## src/rtl/control_sequencer.sv

```systemverilog
// control_sequencer: hardwired T-step control unit for register-register ALU instructions.
// Define SINGLE_STEP_EN to park in PAUSE after every instruction until a step pulse.
module control_sequencer #(
    parameter int NREG = 16,
    parameter int OPW  = 5,
    parameter int NOPS = 13
) (
    input  logic            clock,
    input  logic            clear,
    input  logic [31:0]     IR,
    input  logic            mem_ready,
    input  logic            run_req,
    input  logic            step,
    output logic [NREG-1:0] Rin,
    output logic [NREG-1:0] Rout,
    output logic [NOPS-1:0] alu_ops,
    output logic            PCout,
    output logic            PCin,
    output logic            IncPC,
    output logic            MARin,
    output logic            MDRin,
    output logic            MDRout,
    output logic            MDMuxread,
    output logic            IRin,
    output logic            Yin,
    output logic            Zlowin,
    output logic            Zhighin,
    output logic            Zlowout,
    output logic            Zhighout,
    output logic            HIin,
    output logic            LOin,
    output logic            busy,
    output logic            halted,
    output logic            illegal
);

    localparam int RW = 4;

    localparam logic [OPW-1:0] OP_NEG      = OPW'(9);
    localparam logic [OPW-1:0] OP_NOT      = OPW'(10);
    localparam logic [OPW-1:0] OP_MUL      = OPW'(11);
    localparam logic [OPW-1:0] OP_DIV      = OPW'(12);
    localparam logic [OPW-1:0] OP_LAST_ALU = OPW'(NOPS - 1);
    localparam logic [OPW-1:0] OP_NOP      = OPW'(24);
    localparam logic [OPW-1:0] OP_HALT     = OPW'(25);

    typedef enum logic [3:0] {
        S_IDLE = 4'd0,
        S_T0   = 4'd1,
        S_T1   = 4'd2,
        S_T2   = 4'd3,
        S_T3   = 4'd4,
        S_T4   = 4'd5,
        S_T5   = 4'd6,
        S_T6   = 4'd7,
        S_HALT = 4'd8
`ifdef SINGLE_STEP_EN
        , S_PAUSE = 4'd9
`endif
    } state_t;

    state_t         state;
    state_t         next_state;
    state_t         done_state;

    logic [OPW-1:0] ir_op;
    logic [RW-1:0]  ir_rb;
    logic [OPW-1:0] op_q;
    logic [RW-1:0]  ra_q;
    logic [RW-1:0]  rc_q;
    logic           illegal_q;

    function automatic logic op_is_alu(input logic [OPW-1:0] op);
        return op <= OP_LAST_ALU;
    endfunction

    function automatic logic op_is_unary(input logic [OPW-1:0] op);
        return (op == OP_NEG) || (op == OP_NOT);
    endfunction

    function automatic logic op_is_wide(input logic [OPW-1:0] op);
        return (op == OP_MUL) || (op == OP_DIV);
    endfunction

    function automatic logic op_is_legal(input logic [OPW-1:0] op);
        return op_is_alu(op) || (op == OP_NOP) || (op == OP_HALT);
    endfunction

    function automatic logic [NREG-1:0] reg_sel(input logic [RW-1:0] r);
        return NREG'(1) << r;
    endfunction

    function automatic logic [NOPS-1:0] op_sel(input logic [OPW-1:0] op);
        return NOPS'(1) << op;
    endfunction

    assign ir_op = IR[31 -: OPW];
    assign ir_rb = IR[22:19];

`ifdef SINGLE_STEP_EN
    logic unused_ir_bits;
    assign unused_ir_bits = ^IR[14:0];
    assign done_state     = S_PAUSE;
`else
    logic unused_inputs;
    assign unused_inputs = ^{IR[14:0], step};
    assign done_state    = run_req ? S_T0 : S_IDLE;
`endif

    always_ff @(posedge clock or posedge clear) begin
        if (clear) begin
            state <= S_IDLE;
        end else begin
            state <= next_state;
        end
    end

    // T3 is the first cycle the datapath IR is valid; later steps use this snapshot.
    always_ff @(posedge clock or posedge clear) begin
        if (clear) begin
            op_q      <= '0;
            ra_q      <= '0;
            rc_q      <= '0;
            illegal_q <= 1'b0;
        end else if (state == S_T3) begin
            op_q <= ir_op;
            ra_q <= IR[26:23];
            rc_q <= IR[18:15];
            if (!op_is_legal(ir_op)) begin
                illegal_q <= 1'b1;
            end
        end
    end

    always_comb begin
        next_state = state;
        Rin        = '0;
        Rout       = '0;
        alu_ops    = '0;
        PCout      = 1'b0;
        PCin       = 1'b0;
        IncPC      = 1'b0;
        MARin      = 1'b0;
        MDRin      = 1'b0;
        MDRout     = 1'b0;
        MDMuxread  = 1'b0;
        IRin       = 1'b0;
        Yin        = 1'b0;
        Zlowin     = 1'b0;
        Zhighin    = 1'b0;
        Zlowout    = 1'b0;
        Zhighout   = 1'b0;
        HIin       = 1'b0;
        LOin       = 1'b0;
        busy       = 1'b0;
        halted     = 1'b0;
        illegal    = illegal_q;

        case (state)
            S_IDLE: begin
                if (run_req) begin
                    next_state = S_T0;
                end
            end

            S_T0: begin
                busy       = 1'b1;
                PCout      = 1'b1;
                MARin      = 1'b1;
                IncPC      = 1'b1;
                Zlowin     = 1'b1;
                next_state = S_T1;
            end

            // Loads are gated by mem_ready so PC and MDR update exactly once per fetch.
            S_T1: begin
                busy      = 1'b1;
                MDMuxread = 1'b1;
                if (mem_ready) begin
                    Zlowout    = 1'b1;
                    PCin       = 1'b1;
                    MDRin      = 1'b1;
                    next_state = S_T2;
                end
            end

            S_T2: begin
                busy       = 1'b1;
                MDRout     = 1'b1;
                IRin       = 1'b1;
                next_state = S_T3;
            end

            S_T3: begin
                busy = 1'b1;
                if (op_is_alu(ir_op)) begin
                    Rout = reg_sel(ir_rb);
                    if (op_is_unary(ir_op)) begin
                        alu_ops    = op_sel(ir_op);
                        Zlowin     = 1'b1;
                        next_state = S_T5;
                    end else begin
                        Yin        = 1'b1;
                        next_state = S_T4;
                    end
                end else if (ir_op == OP_HALT) begin
                    next_state = S_HALT;
                end else begin
                    next_state = done_state;
                end
            end

            S_T4: begin
                busy       = 1'b1;
                Rout       = reg_sel(rc_q);
                alu_ops    = op_sel(op_q);
                Zlowin     = 1'b1;
                Zhighin    = op_is_wide(op_q);
                next_state = S_T5;
            end

            S_T5: begin
                busy    = 1'b1;
                Zlowout = 1'b1;
                if (op_is_wide(op_q)) begin
                    LOin       = 1'b1;
                    next_state = S_T6;
                end else begin
                    Rin        = reg_sel(ra_q);
                    next_state = done_state;
                end
            end

            S_T6: begin
                busy       = 1'b1;
                Zhighout   = 1'b1;
                HIin       = 1'b1;
                next_state = done_state;
            end

            S_HALT: begin
                halted = 1'b1;
            end

`ifdef SINGLE_STEP_EN
            S_PAUSE: begin
                if (step) begin
                    next_state = S_T0;
                end
            end
`endif

            default: begin
                next_state = S_IDLE;
            end
        endcase
    end

endmodule
```

## config.mk

```make
export PLATFORM = asap7
export DESIGN_NAME = control_sequencer
export DESIGN_NICKNAME = d
export VERILOG_FILES = /design/src/rtl/control_sequencer.sv
export SDC_FILE = /design/constraint.sdc
export NUM_CORES = 1
export LEC_CHECK = 0
export BUFFER_PORTS_ARGS = -buffer_cell BUFx2_ASAP7_75t_R
export CAP_MARGIN = 20
export CORE_UTILIZATION = 50
export CORNER = TC
export CTS_CLUSTER_DIAMETER = 30
export DETAILED_ROUTE_END_ITERATION = 10
export PLACE_DENSITY = 0.95
export REMOVE_ABC_BUFFERS = 1
export SYNTH_ARGS = -nofsm -noshare
export SYNTH_HDL_FRONTEND = slang
export SYNTH_SLANG_ARGS = --single-unit
```

## constraint.sdc

```tcl
# times in ps, capacitances in fF
create_clock -name clock -period 460 [get_ports clock]
set_input_delay 92 -clock clock [delete_from_list [all_inputs] [get_ports clock]]
set_output_delay 92 -clock clock [all_outputs]
set_load 3 [all_outputs]
```

==> reports/metrics.cfg, run 1 <==
[placed_design]
hpwl_um = 491
portBuffers = 83
dp_slack_ps = 47.9
place.gp.congestion = 0.546
place_area_um2 = 31.9

[synth]
synthesis.area_um2 = 25.3
yosys_warnings = 1
yosys.area_share.simple_pct = 38.0
synthCells = 208
ys_seq_elements = 18
ys_dominant_reg_cell = DFFASRHQNx1
async_flop_share_pct = 100
yosysSeqAreaShare_pct = 26.9
synth_comb_area_leader = simple AND/OR/NAND/NOR gates
synth_compound_area_share_pct = 21.7
yosys.area_share.xor_xnor_pct = 1.27
avgSynthCellArea_um2 = 0.122
yosysUniqueCellTypes = 30
synth_fa_ha_area_share_pct = 0

[critical_path]
r2r-end = ra_q[2]
worstPathMaxFanout = 10
critical-path-top-delay-family = simple AND/OR/NAND/NOR gates
ff2ff_setup_slack_ps = 156
required_ps = 368
critical_path.cell_chain = INVx1, AND4x1, AND4x1, AND3x1, BUFx2
path_class = register to output pin
max_stage_delay_ps = 96
critical_path_buf_inv_count = 2
r2r_cells = 4
crit_top_cell = AND4x1
cp.arrival_ps = 341
rr_startpoint = state[1]
cp-end-kind = output pin
critPathLaunchType = register
cp_slowest_cell = DFFASRHQNx1

[pwr]
intPower_w = 0.000172
pwr-share-comb_pct = 54.2
pwr-share-clk_pct = 8.9
p_sw_w = 0.000154
seq_power_share_pct = 36.9
ir_worst_vdd_uv = 2490
p_leak_nw = 27.5
switching_share_pct = 47.2
powerDensity_mw_per_mm2 = 10100

[routing]
drtPass1Iterations = 4
m3_length_um = 290
drc = 0
wl_m2_um = 181
first_iter_violations = 57
viasPerCell = 7.19
drt-total-wl_um = 619
vias = 2459
wl_m4_um = 103
antenna_left = 0
wire_per_inst_um = 1.81

[hold_path]
min_path_type = register to register
min-delay-start = op_q[4]
whs_endpoint = op_q[4]
hold_depth = 1

[clocking]
cts_buffers = 3
path_clk_slew_ps = 32
cts_buffer_depth = 2
cts_tree = built
clock_latency_ps = 46
ctsResizeCount = 0
holdBufCountCts = 0
htree_levels = 1
root_buffer = BUFx2
clkSinkCount = 18
cts_setup_buffers = 0

[sta]
setup_viol = 0
period_needed_ps = 433
fin_setup_tns_ps = 0
hold_viol = 0
max_freq_mhz = 2310
setup_ws_ps = 27.2
fin_skew_ps = 3.53
drv_slew = 0
rsz0062_at_grt = no
slew_headroom_pct = 51.5
final.period_utilization_pct = 94.1
worstMarginPinSlew_ps = 155

[global_routing]
grt_pass1_vias = 2274
grt_max_degree = 19
grt_pass1_wl_um = 987
track_usage_pct = 9.27
grt_overflow = 0

[flow_run]
maxCapViolCount = 0

[die]
start_util_pct = 51.0
die_y_um = 9.12
die_w_um = 9.12
dieArea_um2 = 83.1
io_pins = 100
core_area_um2 = 49.7
num_rows = 26

[finish]
nets = 328
mostFrequentLayoutCells = BUFx2, INVx1, AND3x1, DFFASRHQNx1, TIEHIx1
insertedDiodeCount = 0
final_area_um2 = 32.3
drive_gt1_share_pct = 53.1
area_growth_syn_to_layout_pct = 27.3
final_common_cell = BUFx2

[outcome]
status = complete, no violations

registers in the layout, summed over array words and instances (netlist names):
name,cells
ra_q,4
op_q,5
state,4
illegal,1
rc_q,4
synthesized netlist by cell type, types with 3 or more instances:
library cell	count	share of area, %
OR3x1	4	1.4
BUFx3	3	1.0
INVx1	25	4.3
OA211x2	5	2.3
BUFx2	18	5.2
AND2x2	12	4.1
OA21x2	13	5.2
AO21x1	3	1.0
AND4x1	10	4.0
OR2x2	9	3.1
AND5x1	17	7.8
DFFASRHQNx1	18	27
AO32x2	16	8.3
NOR2x1	8	2.8
AO32x1	4	1.8
NOR3x2	4	4.6
NAND2x1	6	2.1
AND3x1	18	6.2
per-stage QoR:
stage	util [%]	hold WS (ps)	total power, W	instances
2_1_floorplan	-	61.2	0.000254	202
3_3_place_gp	64.2	63.0	0.000292	338
3_5_place_dp	64.2	63.8	0.000296	338
4_1_cts	65.0	61.9	0.000324	342
5_1_grt	65.0	62.2	0.000337	342
6_report	65.0	62.0	0.000326	342
cell families (layout without fill, tap and decap cells):
group | Yosys count | in the layout
flip-flops | 18 | 18
buffers and inverters | 49 | 114
XOR/XNOR | 2 | 2
AO/OA/AOI/OAI | 46 | 46
AND/OR/NAND/NOR | 92 | 92
other | 1 | 18
power groups by stage:
stage / registers [W] / clock network, W / logic, W
after floorplan: 0.000115 / 0 / 0.000139
after global placement: 0.000120 / 0 / 0.000172
after detailed placement: 0.000121 / 0 / 0.000175
after CTS: 0.000120 / 0.0000289 / 0.000176
after global routing: 0.000123 / 0.0000298 / 0.000184
final: 0.000120 / 0.0000290 / 0.000177
cell type report:
cell class,instances,area (µm²)
Clock buffer,4,0.394
Timing Repair Buffer,84,6.14
Multi-Input combinational cell,140,15.5
Inverter,26,1.15
Fill cell,276,17.4
Sequential cell,18,6.82
Tap cell,52,1.52
Tie cell,18,0.787
worst max path at each step:
stage	cells past startpoint	start	to	slack, ps
global placement	7	IR[30]	Rout[2]	50
global route	5	state[2]	alu_ops[5]	16
floorplan	4	IR[29]	alu_ops[9]	84
detailed placement	7	IR[30]	Rout[14]	48
finish	5	state[2]	alu_ops[5]	27
CTS	6	state[1]	Rout[14]	29
routing by layer:
metal / vias up / share of wire, % / GRT usage, %
M1: 915 / - / -
M2: 1219 / 29 / 19.4
M3: 271 / 47 / 18.4
M4: 54 / 17 / 3.60
M5: 0 / 6.9 / 3.97
M6: 0 / 0 / 0
M7: - / 0 / 0
worst register-to-register path, stage by stage, from the launching register on:
cell and delay (ps):
DFFASRHQNx1 99, INVx1 41, OR3x1 81, OR2x2 46, OA21x2 22
Note: power is estimated with default switching activity, not from simulation.
==> run 2, diff against run 1 <==
--- a/config.mk
+++ b/config.mk
@@ -5,13 +5,14 @@
 export SDC_FILE = /design/constraint.sdc
 export NUM_CORES = 1
 export LEC_CHECK = 0
+export ABC_AREA = 1
 export BUFFER_PORTS_ARGS = -buffer_cell BUFx2_ASAP7_75t_R
 export CAP_MARGIN = 20
-export CORE_UTILIZATION = 50
+export CORE_UTILIZATION = 49
 export CORNER = TC
 export CTS_CLUSTER_DIAMETER = 30
 export DETAILED_ROUTE_END_ITERATION = 10
-export PLACE_DENSITY = 0.95
+export PLACE_DENSITY = 0.93
 export REMOVE_ABC_BUFFERS = 1
 export SYNTH_ARGS = -nofsm -noshare
 export SYNTH_HDL_FRONTEND = slang
==> constraint.sdc (replaced) <==
# times in ps, capacitances in fF
create_clock -name clock -period 400 [get_ports clock]
set_input_delay 80 -clock clock [delete_from_list [all_inputs] [get_ports clock]]
set_output_delay 80 -clock clock [all_outputs]
set_load 3 [all_outputs]
==> reports/metrics.cfg, run 2 <==
[critical_path]
critPathLaunchType = register
r2r_cells = 7
path_class = register to output pin
r2r-end = state[0]
worstPathMaxFanout = 8
ff2ff_setup_slack_ps = 127
cp-end-kind = output pin
rr_startpoint = state[3]
required_ps = 320
cp.arrival_ps = 312

[hold_path]
min_path_type = input port to register
hold_depth = 2
whs_endpoint = rc_q[1]
min-delay-start = IR[16]

[routing]
vias = 2388
first_iter_violations = 37
viasPerCell = 5.90
antenna_left = 0
drc = 0
drtPass1Iterations = 3
wire_per_inst_um = 1.51
drt-total-wl_um = 610

[die]
die_y_um = 9.49
die_w_um = 9.49
io_pins = 100
core_area_um2 = 54.3
num_rows = 27
dieArea_um2 = 90.1
start_util_pct = 50.6

[finish]
insertedDiodeCount = 0
area_growth_syn_to_layout_pct = 32.6
regMostFlops = op_q
largest_reg_flops = 5
final_common_cell = BUFx2
final_cell_count_no_fill = 405
nets = 390
drive_gt1_share_pct = 42.7
mostFrequentLayoutCells = BUFx2, NOR2x1, INVx1, NAND2x1, AND3x1

[clocking]
cts_tree = built
root_buffer = BUFx2
clkSinkCount = 18
holdBufCountCts = 0
cts_buffer_depth = 2
path_clk_slew_ps = 29
clock_latency_ps = 44
cts_buffers = 3
htree_levels = 1

[synth]
avgSynthCellArea_um2 = 0.112
synthCells = 245
synth_common_cells = NOR2x1, INVx1, NAND2x1
ys_dominant_reg_cell = DFFASRHQNx1
post-synth-top-count-cell = NOR2x1
yosysUniqueCellTypes = 28
yosysTopAreaCell = DFFASRHQNx1
ys_top_cells_by_area = DFFASRHQNx1, NOR2x1, NAND2x1, AND3x1, AO21x1
async_flop_share_pct = 100
synthesis.area_um2 = 27.5
synth_top_area_share_pct = 24.8
yosys_warnings = 1
ys_seq_elements = 18
yosysSeqAreaShare_pct = 24.8

[sta]
max_freq_mhz = 2550
rsz0062_at_grt = yes
drv_slew = 0
worstMarginPinSlew_ps = 150
final.period_utilization_pct = 97.9
period_needed_ps = 392
fin_skew_ps = 3.09
hold_viol = 0
setup_viol = 0
slew_headroom_pct = 53.0

[flow_run]
maxCapViolCount = 0

[pwr]
p_leak_nw = 33.1
powerDensity_mw_per_mm2 = 10400
report.power.total_w = 0.000379
switching_share_pct = 49.9
ir_worst_vdd_uv = 2600
seq_power_share_pct = 29.0
intPower_w = 0.000190
pwr-share-comb_pct = 64.9
pwr-share-clk_pct = 6.2
p_sw_w = 0.000189

[global_routing]
grt_pass1_vias = 2326
grt_pass1_wl_um = 987
grt_max_degree = 31
track_usage_pct = 8.21
grt_overflow = 0

[placed_design]
place.gp.congestion = 0.545
placed_cells = 386
portBuffers = 83
hpwl_um = 501

[outcome]
status = complete, no violations

-- run 2: cell types whose count changed after synthesis, moves of 11 or more --
cell / delta
OA21x2: -13
AND5x1: -17
AO21x1: +14
NAND2x1: +19
OAI21x1: +11
NOR2x1: +29
AO32x2: -16
-- run 2: timing repair --
item	in CTS	in global routing
setup buffers	4	12
pin swaps	0	6
endpoints found under the setup margin	16	20
gates resized for setup	0	3
-- run 2: cell families after synthesis --
group	Yosys count	synth area share [%]
simple gates	139	49.4
buf+inv	45	9.54
compound gates	42	16.1
flops	18	24.8
other cells	1	0.159
-- run 2: worst max path at each step --
| stage | start | endpoint |
|---|---|---|
| 6_report | state[3] | Rout[8] |
| 4_1_cts | op_q[1] | Rin[10] |
| 2_1_floorplan | state[1] | Rout[10] |
| 3_5_place_dp | state[0] | Rout[14] |
| 5_1_grt | state[2] | Rout[10] |
| 3_3_place_gp | state[0] | Rout[14] |
-- run 2: stage by stage --
stage | area, µm² | util [%] | setup TNS [ps] | setup WS, ps | hold slack [ps]
2_1_floorplan | 27.1 | - | 0 | 27.8 | 79.2
3_3_place_gp | 34.8 | 64.0 | 0 | 49.1 | 68.0
3_5_place_dp | 34.8 | 64.0 | 0 | 45.9 | 67.8
4_1_cts | 35.4 | 65.1 | 0 | 3.74 | 50.7
5_1_grt | 36.5 | 67.2 | -16.9 | -2.44 | 47.8
6_report | 36.5 | 67.2 | 0 | 8.29 | 50.5
-- run 2: per-layer routing --
| metal | routed length [µm] | GRT usage (%) |
|---|---|---|
| M6 | 0 | 0 |
| M2 | 205 | 16.9 |
| M7 | 0 | 0 |
| M5 | 30 | 2.30 |
| M3 | 298 | 17.3 |
| M4 | 76 | 3.22 |
-- run 2: worst max-delay path, cell delays in order, from the launching register on --
cell and delay [ps]:
DFFASRHQNx1 90, NAND2x2 29, NOR2x2 18, INVx2 14, NOR2x2 13, NAND2x2 32
NOR2x1 18, AO21x2 27, BUFx2 24
-- run 2: power by group through the flow --
stage	combinational [W]	sequential (W)	clock, W
floorplan	0.000173	0.000116	0
global placement	0.000211	0.000119	0
detailed placement	0.000214	0.000119	0
CTS	0.000230	0.000111	0.0000237
global route	0.000257	0.000112	0.0000255
finish	0.000246	0.000110	0.0000234
-- run 2: final cells by class --
| class | count | area, µm² |
|---|---|---|
| clock buffer | 3 | 0.219 |
| fill | 275 | 17.8 |
| inverter | 31 | 1.44 |
| multi-input combinational | 181 | 18.0 |
| sequential | 18 | 6.82 |
| tap | 54 | 1.57 |
| tie | 18 | 0.787 |
| timing repair buffer | 100 | 7.61 |
==> run 3, diff against run 2 <==
--- a/config.mk
+++ b/config.mk
@@ -8,11 +8,12 @@
 export ABC_AREA = 1
 export BUFFER_PORTS_ARGS = -buffer_cell BUFx2_ASAP7_75t_R
 export CAP_MARGIN = 20
-export CORE_UTILIZATION = 49
+export CORE_UTILIZATION = 35
 export CORNER = TC
 export CTS_CLUSTER_DIAMETER = 30
 export DETAILED_ROUTE_END_ITERATION = 10
-export PLACE_DENSITY = 0.93
+export GPL_ROUTABILITY_DRIVEN = 1
+export PLACE_DENSITY = 0.73
 export REMOVE_ABC_BUFFERS = 1
 export SYNTH_ARGS = -nofsm -noshare
 export SYNTH_HDL_FRONTEND = slang
==> reports/metrics.cfg, run 3 (synthesized netlist as in run 2, its figures left out) <==
[outcome]
status = complete, no violations

[pwr]
seq_power_share_pct = 28.2
powerDensity_mw_per_mm2 = 10600
switching_share_pct = 49.0
p_leak_nw = 32.4
pwr-share-comb_pct = 63.3
ir_worst_vdd_uv = 2420
intPower_w = 0.000198
p_sw_w = 0.000191
pwr-share-clk_pct = 8.4

[clocking]
htree_levels = 1
path_clk_slew_ps = 32
clkSinkCount = 18
cts_buffer_depth = 2
root_buffer = BUFx2
cts_buffers = 3
clock_latency_ps = 45
cts_tree = built

[sta]
period_needed_ps = 387
setup_ws_ps = 13.3
final.period_utilization_pct = 96.7
slew_headroom_pct = 51.4
whs_ps = 48.9
worstMarginPinSlew_ps = 155
max_freq_mhz = 2590
setup_viol = 0
hold_viol = 0
fin_setup_tns_ps = 0
drv_slew = 0
fin_skew_ps = 3.73

[critical_path]
cp-end-kind = output pin
path_class = register to output pin
critical_path.cell_chain = BUFx3, NAND2x2, NOR2x2, INVx2, NOR2x2, NAND2x2, NOR2x1, AO21x2, BUFx2
max_stage_delay_ps = 70
cp.arrival_ps = 307
critPathLaunchType = register
required_ps = 320
cp_slowest_cell = DFFASRHQNx1
worstPathMaxFanout = 8

[routing]
viasPerCell = 5.77
antenna_left = 0
drt-total-wl_um = 639
m3_length_um = 307
drtPass1Iterations = 3
drc = 0
first_iter_violations = 34
wl_m4_um = 60
wire_per_inst_um = 1.55
top_layer_used = M5
wl_m2_um = 241
vias = 2372

[die]
dieArea_um2 = 118
die_y_um = 10.9
core_area_um2 = 76.0
num_rows = 32
io_pins = 100
start_util_pct = 36.2
die_w_um = 10.9

[global_routing]
grt_overflow = 0
grt_pass1_wl_um = 1030
grt_pass1_vias = 2270
track_usage_pct = 6.47
grt_max_degree = 31

[finish]
area_growth_syn_to_layout_pct = 32.9
nets = 385
final_common_cell = BUFx2
insertedDiodeCount = 0
fillerInstances = 443
regMostFlops = op_q
final_area_um2 = 36.6
largest_reg_flops = 5
mostFrequentLayoutCells = BUFx2, NOR2x1, INVx1, NAND2x1, AND3x1
drive_gt1_share_pct = 42.1

[placed_design]
place.gp.congestion = 0.526
hpwl_um = 534
dp_slack_ps = 51.4
portBuffers = 83
place_area_um2 = 35.2

[flow_run]
maxCapViolCount = 0

[hold_path]
min_path_type = input port to register

==> run 3: changes by cell type in the layout (fill, tap and decap cells not counted), sizes merged <==
cell / change
BUF: -4
==> run 3: final timing paths <==
| path | startpoint | endpoint | slack, ps | cells after the start |
|---|---|---|---|---|
| setup / recovery | state[0] | Rout[9] | 13 | 9 |
| hold / removal | IR[16] | rc_q[1] | 49 | 2 |
| setup reg to reg | state[2] | state[0] | 135 | 8 |
| hold reg to reg | illegal | illegal | 66 | 2 |
| max in group asynchronous | clear | op_q[2] | 303 | 2 |
| min in group asynchronous | clear | ra_q[1] | 65 | 2 |
==> run 3: power by group through the flow <==
stage	Combinational [W]	Clock (W)	Sequential, W
after floorplan	0.000173	0	0.000116
after global placement	0.000218	0	0.000117
after detailed placement	0.000220	0	0.000118
after CTS	0.000228	0.0000332	0.000112
after global routing	0.000259	0.0000348	0.000112
final	0.000246	0.0000329	0.000110
==> run 3: worst max-delay path, delay by kind of cell (launching register included) <==
family	cells	cell delay, ps
simple gates	5	95
buf+inv	3	66
compound gates	1	27
flops	1	70
==> run 3: cell type report <==
type / instances / area, µm² / area share, %
timing repair buffer: 95 / 7.22 / 19.7
inverter: 31 / 1.44 / 3.95
tap: 64 / 1.87 / 5.10
sequential: 18 / 6.82 / 18.7
clock buffer: 4 / 0.394 / 1.08
tie: 18 / 0.787 / 2.15
multi-input combinational: 181 / 18.0 / 49.3
==> run 3: what timing repair did <==
| item | CTS | global route |
|---|---|---|
| pin swaps | 0 | 1 |
| gates resized for setup | 0 | 1 |
| hold buffers | 0 | 0 |
| setup buffers | 1 | 9 |
| setup endpoints to repair | 8 | 20 |
==> run 3: routing by layer <==
metal  global-route usage [%]  vias up
M7                          0        -
M6                          0        0
M5                       1.91        0
M4                       2.34       45
M3                       13.0      148
M2                       14.2     1207
M1                          -      972
==> run 3: through the flow <==
step | utilization (%) | power, W | std cells
after global placement | 46.2 | 0.000334 | 397
after detailed placement | 46.2 | 0.000338 | 397
after floorplan | - | 0.000289 | 248
after global routing | 48.1 | 0.000405 | 411
final | 48.1 | 0.000389 | 411
after CTS | 47.0 | 0.000374 | 402
